**src/rtl/update_pattern_pkg.sv**
```systemverilog
// Shared definitions for the lane-pattern generator: pattern width, the
// value that replaces the all-zero state, and the next-pattern step.
package update_pattern_pkg;

  localparam int PAT_W = 4;
  localparam logic [PAT_W-1:0] PAT_ZERO_ESCAPE = 4'b0001;

  // 4-bit maximal-length LFSR step (taps 3,2); zero is forced to 0001 so
  // the generator can never lock up in the all-zero state.
  function automatic logic [PAT_W-1:0] next_pattern(input logic [PAT_W-1:0] p);
    if (p == '0) begin
      return PAT_ZERO_ESCAPE;
    end
    return {p[2:0], p[3] ^ p[2]};
  endfunction

endpackage

```
**src/rtl/update_pattern_window.sv**
```systemverilog
// ROWS-deep shift register of patterns. Row 0 is the hit row, row ROWS-1
// receives the newly generated pattern on each shift.
module pattern_window
  import update_pattern_pkg::*;
#(
  parameter int ROWS = 4
) (
  input  logic                  clk,
  input  logic                  rst,
  input  logic                  shift,
  input  logic [PAT_W-1:0]      topRow,
  output logic [PAT_W*ROWS-1:0] window
);

  // Shift rows toward row 0 and load the new pattern into the top row.
  always_ff @(posedge clk) begin
    if (rst) begin
      window <= '0;
    end else if (shift) begin
      for (int unsigned r = 0; r + 1 < ROWS; r++) begin
        window[PAT_W*r +: PAT_W] <= window[PAT_W*(r+1) +: PAT_W];
      end
      window[PAT_W*(ROWS-1) +: PAT_W] <= topRow;
    end
  end

endmodule

```
**src/rtl/update_pattern.sv**
```systemverilog
// Lane-pattern generator: combinational next-pattern port plus a clocked
// sequencer maintaining a scrolling window of upcoming rows.
module update_pattern
  import update_pattern_pkg::*;
#(
  parameter int ROWS = 4
) (
  input  logic                  clk,
  input  logic                  rst,
  input  logic [PAT_W-1:0]      currentPattern,
  output logic [PAT_W-1:0]      nextPattern,
  input  logic                  step,
  input  logic                  seed_load,
  input  logic [PAT_W-1:0]      seed,
  output logic [PAT_W*ROWS-1:0] window,
  output logic [PAT_W-1:0]      gen_state,
  output logic [7:0]            step_count
);

  logic [PAT_W-1:0] genNext;
  logic             doShift;

  // Combinational next-pattern function and the generator's successor.
  always_comb begin
    nextPattern = next_pattern(currentPattern);
    genNext     = next_pattern(gen_state);
  end

  // A seed load takes precedence over a simultaneous step.
  assign doShift = step & ~seed_load;

  // Generator state and accepted-step counter.
  always_ff @(posedge clk) begin
    if (rst) begin
      gen_state  <= '0;
      step_count <= '0;
    end else if (seed_load) begin
      gen_state <= seed;
    end else if (step) begin
      gen_state  <= genNext;
      step_count <= step_count + 8'd1;
    end
  end

  pattern_window #(
    .ROWS(ROWS)
  ) uWindow (
    .clk    (clk),
    .rst    (rst),
    .shift  (doShift),
    .topRow (genNext),
    .window (window)
  );

endmodule

```
**config.mk**
```make
export PLATFORM = ihp-sg13g2
export DESIGN_NAME = update_pattern
export DESIGN_NICKNAME = d
export VERILOG_FILES = /design/src/rtl/update_pattern_pkg.sv /design/src/rtl/update_pattern_window.sv /design/src/rtl/update_pattern.sv
export SDC_FILE = /design/constraint.sdc
export NUM_CORES = 1
export LEC_CHECK = 0
export BUFFER_PORTS_ARGS = -buffer_cell sg13g2_buf_4
export CAP_MARGIN = 20
export CELL_PAD_IN_SITES_DETAIL_PLACEMENT = 0
export CELL_PAD_IN_SITES_GLOBAL_PLACEMENT = 1
export CORE_ASPECT_RATIO = 0.9
export CORE_MARGIN = 20
export CORE_UTILIZATION = 40
export CTS_CLUSTER_SIZE = 6
export DETAILED_ROUTE_END_ITERATION = 8
export HOLD_SLACK_MARGIN = 0.08
export PLACE_DENSITY_LB_ADDON = 0.1
export SYNTH_ARGS = -nofsm -noshare
export SYNTH_HDL_FRONTEND = slang
export SYNTH_SLANG_ARGS = --single-unit
```
**constraint.sdc**
```tcl
create_clock -name clk -period 0.9 [get_ports clk]
set_clock_uncertainty 0.05 [all_clocks]
set_input_delay 0.045 -clock clk [delete_from_list [all_inputs] [get_ports clk]]
set_output_delay 0.045 -clock clk [all_outputs]
set_load 0.02 [all_outputs]
```
==> metrics.md, run 1 <==
| Metric | Value |
|---|---|
| Final nets | `244` |
| DR WL Metal4 | `22 µm` |
| # DRC | `0` |
| First DRT Iteration DRCs | `46` |
| Crit end category | `register` |
| Pre-antenna DRT Iters | `4` |
| Initial Util | `43.63%` |
| Critical Path Source Type | `register` |
| Simple-Gate Fraction of Synth Area | `21.59%` |
| Final Hold Fails | `0` |
| Largest net degree at the start of global routing | `9` |
| Main combinational cell family by area after synthesis | `simple AND/OR/NAND/NOR gates` |
| Antenna Nets Post-Route | `0` |
| Chip width | `122.3 µm` |
| Status | `finished clean` |
| Post-DP HPWL | `3735 µm` |
| Full die area | `13940 µm²` |
| First-pass GRT wire length | `7149 µm` |
| Overall Power | `2394 µW` |
| Area of the multi-input gates | `912.6 µm²` |
| Slowest Stage Delay on Critical Path | `190 ps` |
| Core area | `5585 µm²` |
| Peak supply drop | `7.618 mV` |
| Total CTS buffers | `5` |
| Mapped Cells | `146` |
| Vias in the first global route | `1167` |
| Area Overhead vs Synth | `42.07%` |
| Buffers on Ports | `43` |
| Well-Tap Cells | `0` |
| Avg Cell Area, Syn | `16.69 µm²` |
| Reg area | `1374 µm²` |
| Routed via count | `1100` |
| Netlist area before placement | `2437 µm²` |
| Slew Viols, Final | `0` |
| Number of diodes | `0` |
| IO Pins | `44` |
| RSZ-0062 raised after global routing | `false` |
| Compound-gate portion of the synthesized area | `10.05%` |
| Tcrit/Tclk final | `94.87%` |
| Die Y | `114.0 µm` |
| Sequential area share after synthesis | `56.29%` |
| Slew margin rel. | `92.48%` |
| Hold slack | `108.1 ps` |
| TritonCTS clock tree | `built` |
| Clk slew on worst S/H paths | `50 ps` |
| Post-CTS Setup Inserts | `0` |
| GRT Util Overall | `4.724%` |
| PD cells | `691.5 nW/µm²` |
| Htree depth | `2` |
| GR Overflow Total | `0` |
| MaxCap Viol Count | `0` |
| Max-fanout violation count | `0` |
| Clock Tree Buf Depth | `2` |
| Clock latency on the worst-skew pair | `200 ps` |
| XOR/XNOR share of the synthesized area | `4.765%` |
| Crit-path max FO | `3` |
| Root Buffer | `buf_4` |
| Hold WC Path Type | `in -> reg` |
| Ys Warns | `1` |
| Vias/cell | `4.783` |
| Distinct cells, synth | `22` |
| Register bit total from synthesis | `28` |
| Final wirelength | `4548 µm` |
| # rows | `18` |
| RePlAce Congestion | `0.4945` |
| Share of layout cells above drive strength 1 | `25.22%` |
| Arr. time, crit path | `880 ps` |
| Num Clock Sinks | `28` |
| Metal3 wire len | `2311 µm` |
| FILL cells | `301` |
| Crit path time final | `853.9 ps` |
| Fmax achieved | `1.171 GHz` |
| Slowest stage cell on the critical path | `dfrbpq_1` |
| CP Data Required Time | `930 ps` |
| Antenna violations before repair | `0` |
| Setup-failing EPs final | `0` |
| Worst-path cell chain | `nand3_1 -> nor4_2 -> xnor2_1 -> nor2_1` |
| Actual slew at the worst max-slew pin | `188.6 ps` |
| Per-cell routed wire length | `19.77 µm` |
| Metal2 WL | `2214 µm` |
| Mux share of post-synthesis cell area | `0%` |
| Leakage | `0.1549 µW` |
| CP Class | `reg -> reg` |
-- flip-flops by register name, summed over array words and instances, names as in the netlist --
| register | count |
|---|---|
| gen_state | 4 |
| step_count | 8 |
| uWindow.window | 16 |
-- per-layer routing --
| metal | track usage, % | up-vias | part of all wire (%) |
|---|---|---|---|
| Metal3 | 8.790 | 10 | 51 |
| Metal5 | 0 | - | 0 |
| Metal1 | - | 631 | - |
| Metal2 | 10.22 | 459 | 49 |
| Metal4 | 0 | 0 | 0.48 |
-- synthesized netlist by cell type --
library cell | n | area [µm²]
inv_1 | 2 | 10.89
buf_4 | 1 | 14.52
nand3_1 | 2 | 18.14
o21ai_1 | 1 | 9.072
buf_8 | 3 | 70.76
nand2_1 | 38 | 275.8
dfrbpq_1 | 28 | 1372
nor3_1 | 2 | 18.14
buf_1 | 9 | 65.32
nor2b_2 | 1 | 12.70
buf_2 | 1 | 9.072
xnor2_1 | 5 | 72.58
and2_1 | 1 | 9.072
nor3_2 | 1 | 16.33
nand2b_1 | 3 | 27.22
tiehi | 1 | 7.258
nor2_1 | 14 | 101.6
nand2b_2 | 1 | 14.52
nor4_1 | 2 | 21.77
xor2_1 | 3 | 43.55
a21oi_1 | 26 | 235.9
nand4_1 | 1 | 10.89
-- critical path, delay by kind of cell, from the launching register on --
kind          cells  cell delay (ps)
flops             1              190
simple gates      3              370
xor+xnor          1              120
-- final timing paths --
path,to,slack (ps),from,cells after the start
hold / removal,gen_state[2]$_SDFFE_PP0P_,110,step,5
setup reg to reg,step_count[7]$_SDFFE_PP0P_,50,step_count[4]$_SDFFE_PP0P_,4
setup / recovery,step_count[7]$_SDFFE_PP0P_,50,step_count[4]$_SDFFE_PP0P_,4
hold reg to reg,uWindow.window[3]$_SDFFE_PP0P_,260,uWindow.window[3]$_SDFFE_PP0P_,2
-- metrics by stage --
| stage | area (µm²) | setup WS (ps) | setup TNS (ps) | cells | utilization (%) |
|---|---|---|---|---|---|
| 2_1_floorplan | 2633 | -10.38 | -10.38 | 173 | - |
| 3_3_place_gp | 3248 | 31.18 | 0 | 218 | 58.15 |
| 3_5_place_dp | 3248 | 5.117 | 0 | 218 | 58.15 |
| 4_1_cts | 3449 | 26.49 | 0 | 230 | 61.76 |
| 5_1_grt | 3462 | 5.808 | 0 | 230 | 61.99 |
| 6_report | 3462 | 46.14 | 0 | 230 | 61.99 |
-- cells by family (layout without fill, tap and decap cells) --
family | Yosys count | count (layout)
other | 1 | 28
AOI/OAI and AO/OA | 27 | 27
xor gates and xnor gates | 8 | 8
buffers and inverters | 16 | 73
and+or+nand+nor | 66 | 66
DFF | 28 | 28
-- report_power, final --
group	switching [µW]	total (µW)	internal, µW
clock network	256	462	206
registers	16.7	1720	1710
logic	102	208	107
total	374	2390	2020
-- final cells by class --
| type | count | share of cell area (%) |
|---|---|---|
| Tie cell | 28 | 5.870 |
| Timing Repair Buffer | 66 | 25.68 |
| Multi-Input combinational cell | 101 | 26.36 |
| Clock buffer | 5 | 2.096 |
| Sequential cell | 28 | 39.67 |
| Inverter | 2 | 0.3145 |
-- layout by cell type (no fill, tap or decap), types with 2 or more instances in the layout --
| master | instances |
|---|---|
| tiehi | 28 |
| a21oi_1 | 26 |
| xor2_1 | 3 |
| xnor2_1 | 5 |
| nand3_1 | 2 |
| inv_1 | 2 |
| nand2b_1 | 3 |
| nor4_2 | 2 |
| nor2_1 | 14 |
| buf_8 | 2 |
| dfrbpq_1 | 27 |
| buf_1 | 13 |
| dlygate4sd3_1 | 7 |
| nand2_1 | 37 |
| buf_4 | 48 |
| nor3_1 | 2 |
-- timing repair --
| action | 4_1_cts | 5_1_grt |
|---|---|---|
| gates resized for setup | 2 | 2 |
| pin swaps | 0 | 2 |
| hold endpoints to repair | 8 | 0 |
| endpoints found under the setup margin | 1 | 3 |
| hold buffers | 7 | 0 |
(Power assumes the default switching activity.)
==> run 2, diff against run 1 <==
--- a/config.mk
+++ b/config.mk
@@ -16,6 +16,7 @@
 export DETAILED_ROUTE_END_ITERATION = 8
 export HOLD_SLACK_MARGIN = 0.08
 export PLACE_DENSITY_LB_ADDON = 0.1
+export SETUP_SLACK_MARGIN = 0.3
 export SYNTH_ARGS = -nofsm -noshare
 export SYNTH_HDL_FRONTEND = slang
 export SYNTH_SLANG_ARGS = --single-unit
==> metrics.md, run 2 (synthesis gave the netlist of run 1 again) <==
| Metric | Value |
|---|---|
| Hold WC Path Type | `in -> reg` |
| Full die area | `13940 µm² (unchanged)` |
| Core area | `5585 µm² (unchanged)` |
| Post-DP HPWL | `3929 µm (+5.2%)` |
| Initial Util | `43.63% (unchanged)` |
| Slew margin rel. | `93.53% (+1.0 points)` |
| RePlAce Congestion | `0.5602 (+13%)` |
| Largest register by flop count | `uWindow.window` |
| Buffers on Ports | `43 (unchanged)` |
| # rows | `18 (unchanged)` |
| Pre-antenna DRT Iters | `4 (unchanged)` |
| PD cells | `602.9 nW/µm² (-13%)` |
| Clk slew on worst S/H paths | `50 ps (about the same)` |
| MaxCap Viol Count | `0 (unchanged)` |
| Per-cell routed wire length | `22.60 µm (+14%)` |
| Final worst setup slack | `81.60 ps (+35.46 ps)` |
| Largest net degree at the start of global routing | `9 (unchanged)` |
| Share of layout cells above drive strength 1 | `48.67% (+23 points)` |
| GR Overflow Total | `0 (unchanged)` |
| Arr. time, crit path | `850 ps (-30 ps)` |
| TritonCTS clock tree | `built` |
| Switching pwr | `430.1 µW (+15%)` |
| Final Hold Fails | `0 (unchanged)` |
| Area Overhead vs Synth | `74.24%` |
| Largest regs | `uWindow.window: 16 flops, step_count: 8 flops, gen_state: 4 flops` |
| Clock share of power | `20.2% (+0.9 points)` |
| Clock Tree Buf Depth | `2 (unchanged)` |
| Commonest non-fill, non-tap cell in the layout | `buf_8` |
| Crit end category | `register` |
| Vias in the first global route | `1321 (+13%)` |
| Most frequent cells in the layout | `buf_8 (32), buf_1 (31), tiehi (28)` |
| RSZ-0062 raised after global routing | `true` |
| Antenna violations before repair | `0 (unchanged)` |
| Fmax achieved | `1.222 GHz (+4.3%)` |
| Status | `finished clean` |
| Tcrit/Tclk final | `90.93% (-3.9 points)` |
| Final nets | `274 (+12%)` |
| FILL cells | `232 (-23%)` |
| Vias/cell | `4.962 (+3.8%)` |
| P_int | `2129 µW (+5.4%)` |
| Total CTS buffers | `5 (unchanged)` |
| Register share of total power | `67.9% (-4.1 points)` |
| Max FFs per register | `16 (unchanged)` |
| Quantity of hold-fixing buffers added after cts | `5 (-2)` |
| Crit-path max FO | `3 (unchanged)` |
| CP Class | `reg -> reg` |
| GRT Util Overall | `5.806% (+1.1 points)` |
| Max-fanout violation count | `0 (unchanged)` |
| Final wirelength | `5944 µm (+31%)` |
| # DRC | `0 (unchanged)` |
| Critical Path Source Type | `register` |
| Overall Power | `2560 µW (+6.9%)` |
| Routed via count | `1305 (+19%)` |
| First-pass GRT wire length | `8748 µm (+22%)` |
| Actual slew at the worst max-slew pin | `162.3 ps (-26.32 ps)` |
| Slew Viols, Final | `0 (unchanged)` |
| Pre-CTS setup slack | `-1.213 ps (-6.330 ps)` |
| Setup-failing EPs final | `0 (unchanged)` |
| Combinational Power Share | `12.0% (+3.3 points)` |
| Peak supply drop | `10.29 mV (+35%)` |
| Leakage | `0.1291 µW (-17%)` |
| Htree depth | `2 (unchanged)` |
| IO Pins | `44 (unchanged)` |
| First DRT Iteration DRCs | `46 (unchanged)` |
| Crit path time final | `818.4 ps (-35.46 ps)` |
| Sw Ratio | `16.80% (+1.2 points)` |
| Die Y | `114.0 µm (unchanged)` |
| Clock latency on the worst-skew pair | `200 ps (about the same)` |
| Num Clock Sinks | `28 (unchanged)` |
| Antenna Nets Post-Route | `0 (unchanged)` |
| Root Buffer | `buf_4` |
| Chip width | `122.3 µm (unchanged)` |
| Number of diodes | `0 (unchanged)` |
| CP Data Required Time | `930 ps (about the same)` |
| Well-Tap Cells | `0 (unchanged)` |
run 2: power groups by stage:
stage	registers [µW]	clock network, µW	logic (µW)
floorplan	1760	0	117
global placement	1750	0	186
detailed placement	1760	0	191
CTS	1740	529	268
global route	1740	577	330
finish	1740	517	306
run 2: path summary, 6_finish.rpt:
check	startpoint	to	slack, ps	cells past startpoint
setup / recovery	step_count[3]$_SDFFE_PP0P_	step_count[6]$_SDFFE_PP0P_	80	5
hold / removal	seed_load	gen_state[2]$_SDFFE_PP0P_	6	3
setup reg to reg	step_count[3]$_SDFFE_PP0P_	step_count[6]$_SDFFE_PP0P_	80	5
hold reg to reg	step_count[6]$_SDFFE_PP0P_	step_count[6]$_SDFFE_PP0P_	290	2
run 2: final cells by class:
cell class,instances,area [µm²],area share (%)
inverter,2,10.89,0.2564
timing repair buffer,96,1495,35.21
sequential,28,1421,33.46
tie,28,203.2,4.786
clock buffer,8,94.35,2.222
multi-input combinational,101,1022,24.06
run 2: per-layer routing:
metal	GRT usage (%)	vias to the layer above	routed length, µm
Metal1	-	697	-
Metal3	9.055	12	2576
Metal4	0	0	70
Metal5	0	-	0
Metal2	14.84	596	3298
run 2: critical path, cell delays in order (launching register included):
cell and delay [ps]:
dfrbpq_2 200, nand3_1 80, buf_4 100, nor4_2 110, xnor2_1 120, nor2_1 40
run 2: what timing repair did:
action / in CTS / in global routing
gates cloned: 0 / 0
setup endpoints to repair: 54 / 56
setup buffers: 29 / 6
pin swaps: 13 / 6
endpoints found under the hold margin: 9 / 2
resized for setup: 54 / 28
run 2: stage by stage:
step,hold slack (ps),util [%],cell area [µm²],setup TNS (ps),instances
after floorplan,111.2,-,2792,0,173
after global placement,154.1,59.19,3306,0,215
after detailed placement,151.7,59.19,3306,-1.213,215
after CTS,-1.126,71.67,4003,0,257
after global routing,-1.238,76.02,4246,0,263
final,6.151,76.02,4246,0,263
==> run 3, diff against run 2 <==
--- a/config.mk
+++ b/config.mk
@@ -5,15 +5,17 @@
 export SDC_FILE = /design/constraint.sdc
 export NUM_CORES = 1
 export LEC_CHECK = 0
+export ABC_AREA = 1
 export BUFFER_PORTS_ARGS = -buffer_cell sg13g2_buf_4
 export CAP_MARGIN = 20
 export CELL_PAD_IN_SITES_DETAIL_PLACEMENT = 0
 export CELL_PAD_IN_SITES_GLOBAL_PLACEMENT = 1
 export CORE_ASPECT_RATIO = 0.9
 export CORE_MARGIN = 20
-export CORE_UTILIZATION = 40
+export CORE_UTILIZATION = 39
 export CTS_CLUSTER_SIZE = 6
 export DETAILED_ROUTE_END_ITERATION = 8
+export GPL_TIMING_DRIVEN = 0
 export HOLD_SLACK_MARGIN = 0.08
 export PLACE_DENSITY_LB_ADDON = 0.1
 export SETUP_SLACK_MARGIN = 0.3
==> metrics.md, run 3 <==
| Metric | Value |
|---|---|
| Status | `complete, but fails checks` |
| Largest net degree at the start of global routing | `9 (unchanged)` |
| Actual slew at the worst max-slew pin | `234.6 ps (+72.31 ps)` |
| Failing checks | `negative hold slack, negative setup slack` |
| Largest register by flop count | `uWindow.window` |
| Critical Path Source Type | `register` |
| Sequential area share after synthesis | `61.27% (+5.0 points)` |
| Peak supply drop | `7.205 mV (-30%)` |
| Full die area | `13410 µm² (-3.8%)` |
| CP Data Required Time | `940 ps (about the same)` |
| Htree depth | `2 (unchanged)` |
| Final worst setup slack | `-88.79 ps (-170.4 ps)` |
| Area Overhead vs Synth | `102.7%` |
| Leakage | `0.1150 µW (-11%)` |
| Clock Tree Buf Depth | `2 (unchanged)` |
| Commonest non-fill, non-tap cell in the layout | `buf_1` |
| Quantity of hold-fixing buffers added after cts | `1 (-4)` |
| Most common cell in the synthesized netlist | `dfrbpq_1` |
| Ys Warns | `1 (unchanged)` |
| Crit-path max FO | `3 (unchanged)` |
| Max FFs per register | `16 (unchanged)` |
| Avg Cell Area, Syn | `16.71 µm² (+0.11%)` |
| Chip width | `119.9 µm (-2.0%)` |
| Well-Tap Cells | `0 (unchanged)` |
| Overall Power | `2803 µW (+9.5%)` |
| Netlist area before placement | `2239 µm² (-8.1%)` |
| Setup-failing EPs final | `5 (+5)` |
| Final wirelength | `6458 µm (+8.6%)` |
| CP Class | `reg -> reg` |
| Clock latency on the worst-skew pair | `200 ps (about the same)` |
| Area contributors post-synth | `dfrbpq_1 (61%), a21oi_1 (8.1%), o21ai_1 (6.1%), nor2_1 (3.9%), buf_1 (3.6%)` |
| Distinct cells, synth | `18 (-18%)` |
| Register bit total from synthesis | `28 (unchanged)` |
| Synth area leader | `dfrbpq_1` |
| RePlAce Congestion | `0.5068 (-9.5%)` |
| Synth top area share | `61.27% (+5.0 points)` |
| Largest regs | `uWindow.window: 16 flops, step_count: 8 flops, gen_state: 4 flops` |
| First DRT Iteration DRCs | `49 (+6.5%)` |
| GRT Util Overall | `5.520% (-0.29 points)` |
| Most frequent cells in the layout | `buf_1 (43), buf_8 (33), tiehi (28)` |
| Pre-CTS setup slack | `-114.2 ps (-113.0 ps)` |
| Mapped Cells | `134 (-8.2%)` |
| Antenna Nets Post-Route | `0 (unchanged)` |
| Root Buffer | `buf_4` |
| Per-cell routed wire length | `24.01 µm (+6.2%)` |
| Hold WC Path Type | `in -> reg` |
| GR Overflow Total | `0 (unchanged)` |
| Crit end category | `register` |
| Pre-antenna DRT Iters | `4 (unchanged)` |
| Simple-Gate Fraction of Synth Area | `14.83% (-6.8 points)` |
| MaxCap Viol Count | `0 (unchanged)` |
| Initial Util | `41.30% (-2.3 points)` |
| Buffers on Ports | `43 (unchanged)` |
| Final Hold Fails | `4 (+4)` |
| Share of layout cells above drive strength 1 | `54.65% (+6.0 points)` |
| Routed via count | `1313 (+0.61%)` |
| TritonCTS clock tree | `built` |
| # DRC | `0 (unchanged)` |
| Final nets | `280 (+2.2%)` |
| Crit path time final | `988.8 ps (+170.4 ps)` |
| Die Y | `111.9 µm (-1.9%)` |
| Vias/cell | `4.881 (-1.6%)` |
| IO Pins | `44 (unchanged)` |
| PD cells | `617.6 nW/µm² (+2.4%)` |
| Compound-gate portion of the synthesized area | `16.28% (+6.2 points)` |
| Core area | `5421 µm² (-2.9%)` |
| Top cells by count, synth | `dfrbpq_1 (28), a21oi_1 (20), o21ai_1 (15), inv_1 (14), nor2_1 (12)` |
| Hold slack | `-44.09 ps (-50.24 ps)` |
| Clk slew on worst S/H paths | `50 ps (about the same)` |
| Antenna violations before repair | `0 (unchanged)` |
| Num Clock Sinks | `28 (unchanged)` |
| Max-fanout violation count | `0 (unchanged)` |
| Mux share of post-synthesis cell area | `0% (unchanged)` |
| Fmax achieved | `1.011 GHz (-17%)` |
| Vias in the first global route | `1232 (-6.7%)` |
| # rows | `18 (unchanged)` |
| Tcrit/Tclk final | `109.9% (+19 points)` |
| Main combinational cell family by area after synthesis | `compound AO/OA/AOI/OAI gates` |
| Total CTS buffers | `5 (unchanged)` |
| Number of diodes | `0 (unchanged)` |
| Arr. time, crit path | `1030 ps (+180 ps)` |
| RSZ-0062 raised after global routing | `true` |
| Ys flop type | `dfrbpq_1` |
| Slew margin rel. | `90.64% (-2.9 points)` |
| XOR/XNOR share of the synthesized area | `0% (-4.8 points)` |
| Slew Viols, Final | `0 (unchanged)` |
| Post-DP HPWL | `3716 µm (-5.4%)` |
| First-pass GRT wire length | `8085 µm (-7.6%)` |
## run 3: through the flow
| step | instance area (µm²) | util (%) | instances | setup TNS, ps | hold WS, ps |
|---|---|---|---|---|---|
| after floorplan | 2457 | - | 161 | -10.41 | 53.72 |
| after global placement | 3081 | 56.83 | 204 | -125.2 | 154.5 |
| after detailed placement | 3117 | 57.50 | 209 | -605.8 | 157.1 |
| after CTS | 3611 | 66.60 | 240 | -80.97 | -56.00 |
| after global routing | 4538 | 83.70 | 269 | -575.7 | -53.28 |
| final | 4538 | 83.70 | 269 | -279.6 | -44.09 |
## run 3: worst paths after layout
check	cells past startpoint	startpoint	slack, ps	end
hold reg to reg	2	uWindow.window[15]$_SDFFE_PP0P_	280	uWindow.window[15]$_SDFFE_PP0P_
hold / removal	2	rst	-40	step_count[1]$_SDFFE_PP0P_
setup reg to reg	8	step_count[1]$_SDFFE_PP0P_	-90	step_count[4]$_SDFFE_PP0P_
setup / recovery	8	step_count[1]$_SDFFE_PP0P_	-90	step_count[4]$_SDFFE_PP0P_
## run 3: critical path, stage by stage (launching register included)
cell      delay [ps]
dfrbpq_2         200
nand2_2           50
nor2_2            60
nand3_1          140
buf_1            110
buf_2             80
nor2b_2           70
buf_2             90
nor3_2            30
## run 3: power by group
group / total, µW / switching [µW] / internal [µW]
clock network: 520 / 276 / 243
logic: 499 / 202 / 296
registers: 1780 / 27.7 / 1760
total: 2800 / 506 / 2300
## run 3: cell families (layout without fill, tap and decap cells)
family / count (synthesis) / count (layout)
AOI/OAI and AO/OA: 39 / 39
and+or+nand+nor: 40 / 40
DFF: 28 / 28
other: 1 / 28
buffers and inverters: 26 / 134
## run 3: area by class of cell
class / instances / area, µm²
repair buffers: 100 / 1647
flip-flops and latches: 28 / 1421
fillers: 184 / 883.6
multi-input cells: 79 / 874.5
tie cells: 28 / 203.2
plain buffers: 11 / 192.3
inverters: 15 / 105.2
clock buffers: 8 / 94.35
## run 3: routing by layer
layer   vias up  wire, µm  GRT usage [%]  part of all wire [%]
Metal1      707         -              -                     -
Metal2      586      3881          14.66                    60
Metal3       20      2483          8.239                    38
Metal4        0        92              0                   1.4
Metal5        -         0              0                     0
## run 3: repair_timing
| action | in CTS | in global routing |
|---|---|---|
| setup buffers | 22 | 29 |
| pin swaps | 11 | 15 |
| hold endpoints to repair | 11 | 10 |
| resized for setup | 50 | 92 |
| setup endpoints to repair | 48 | 56 |
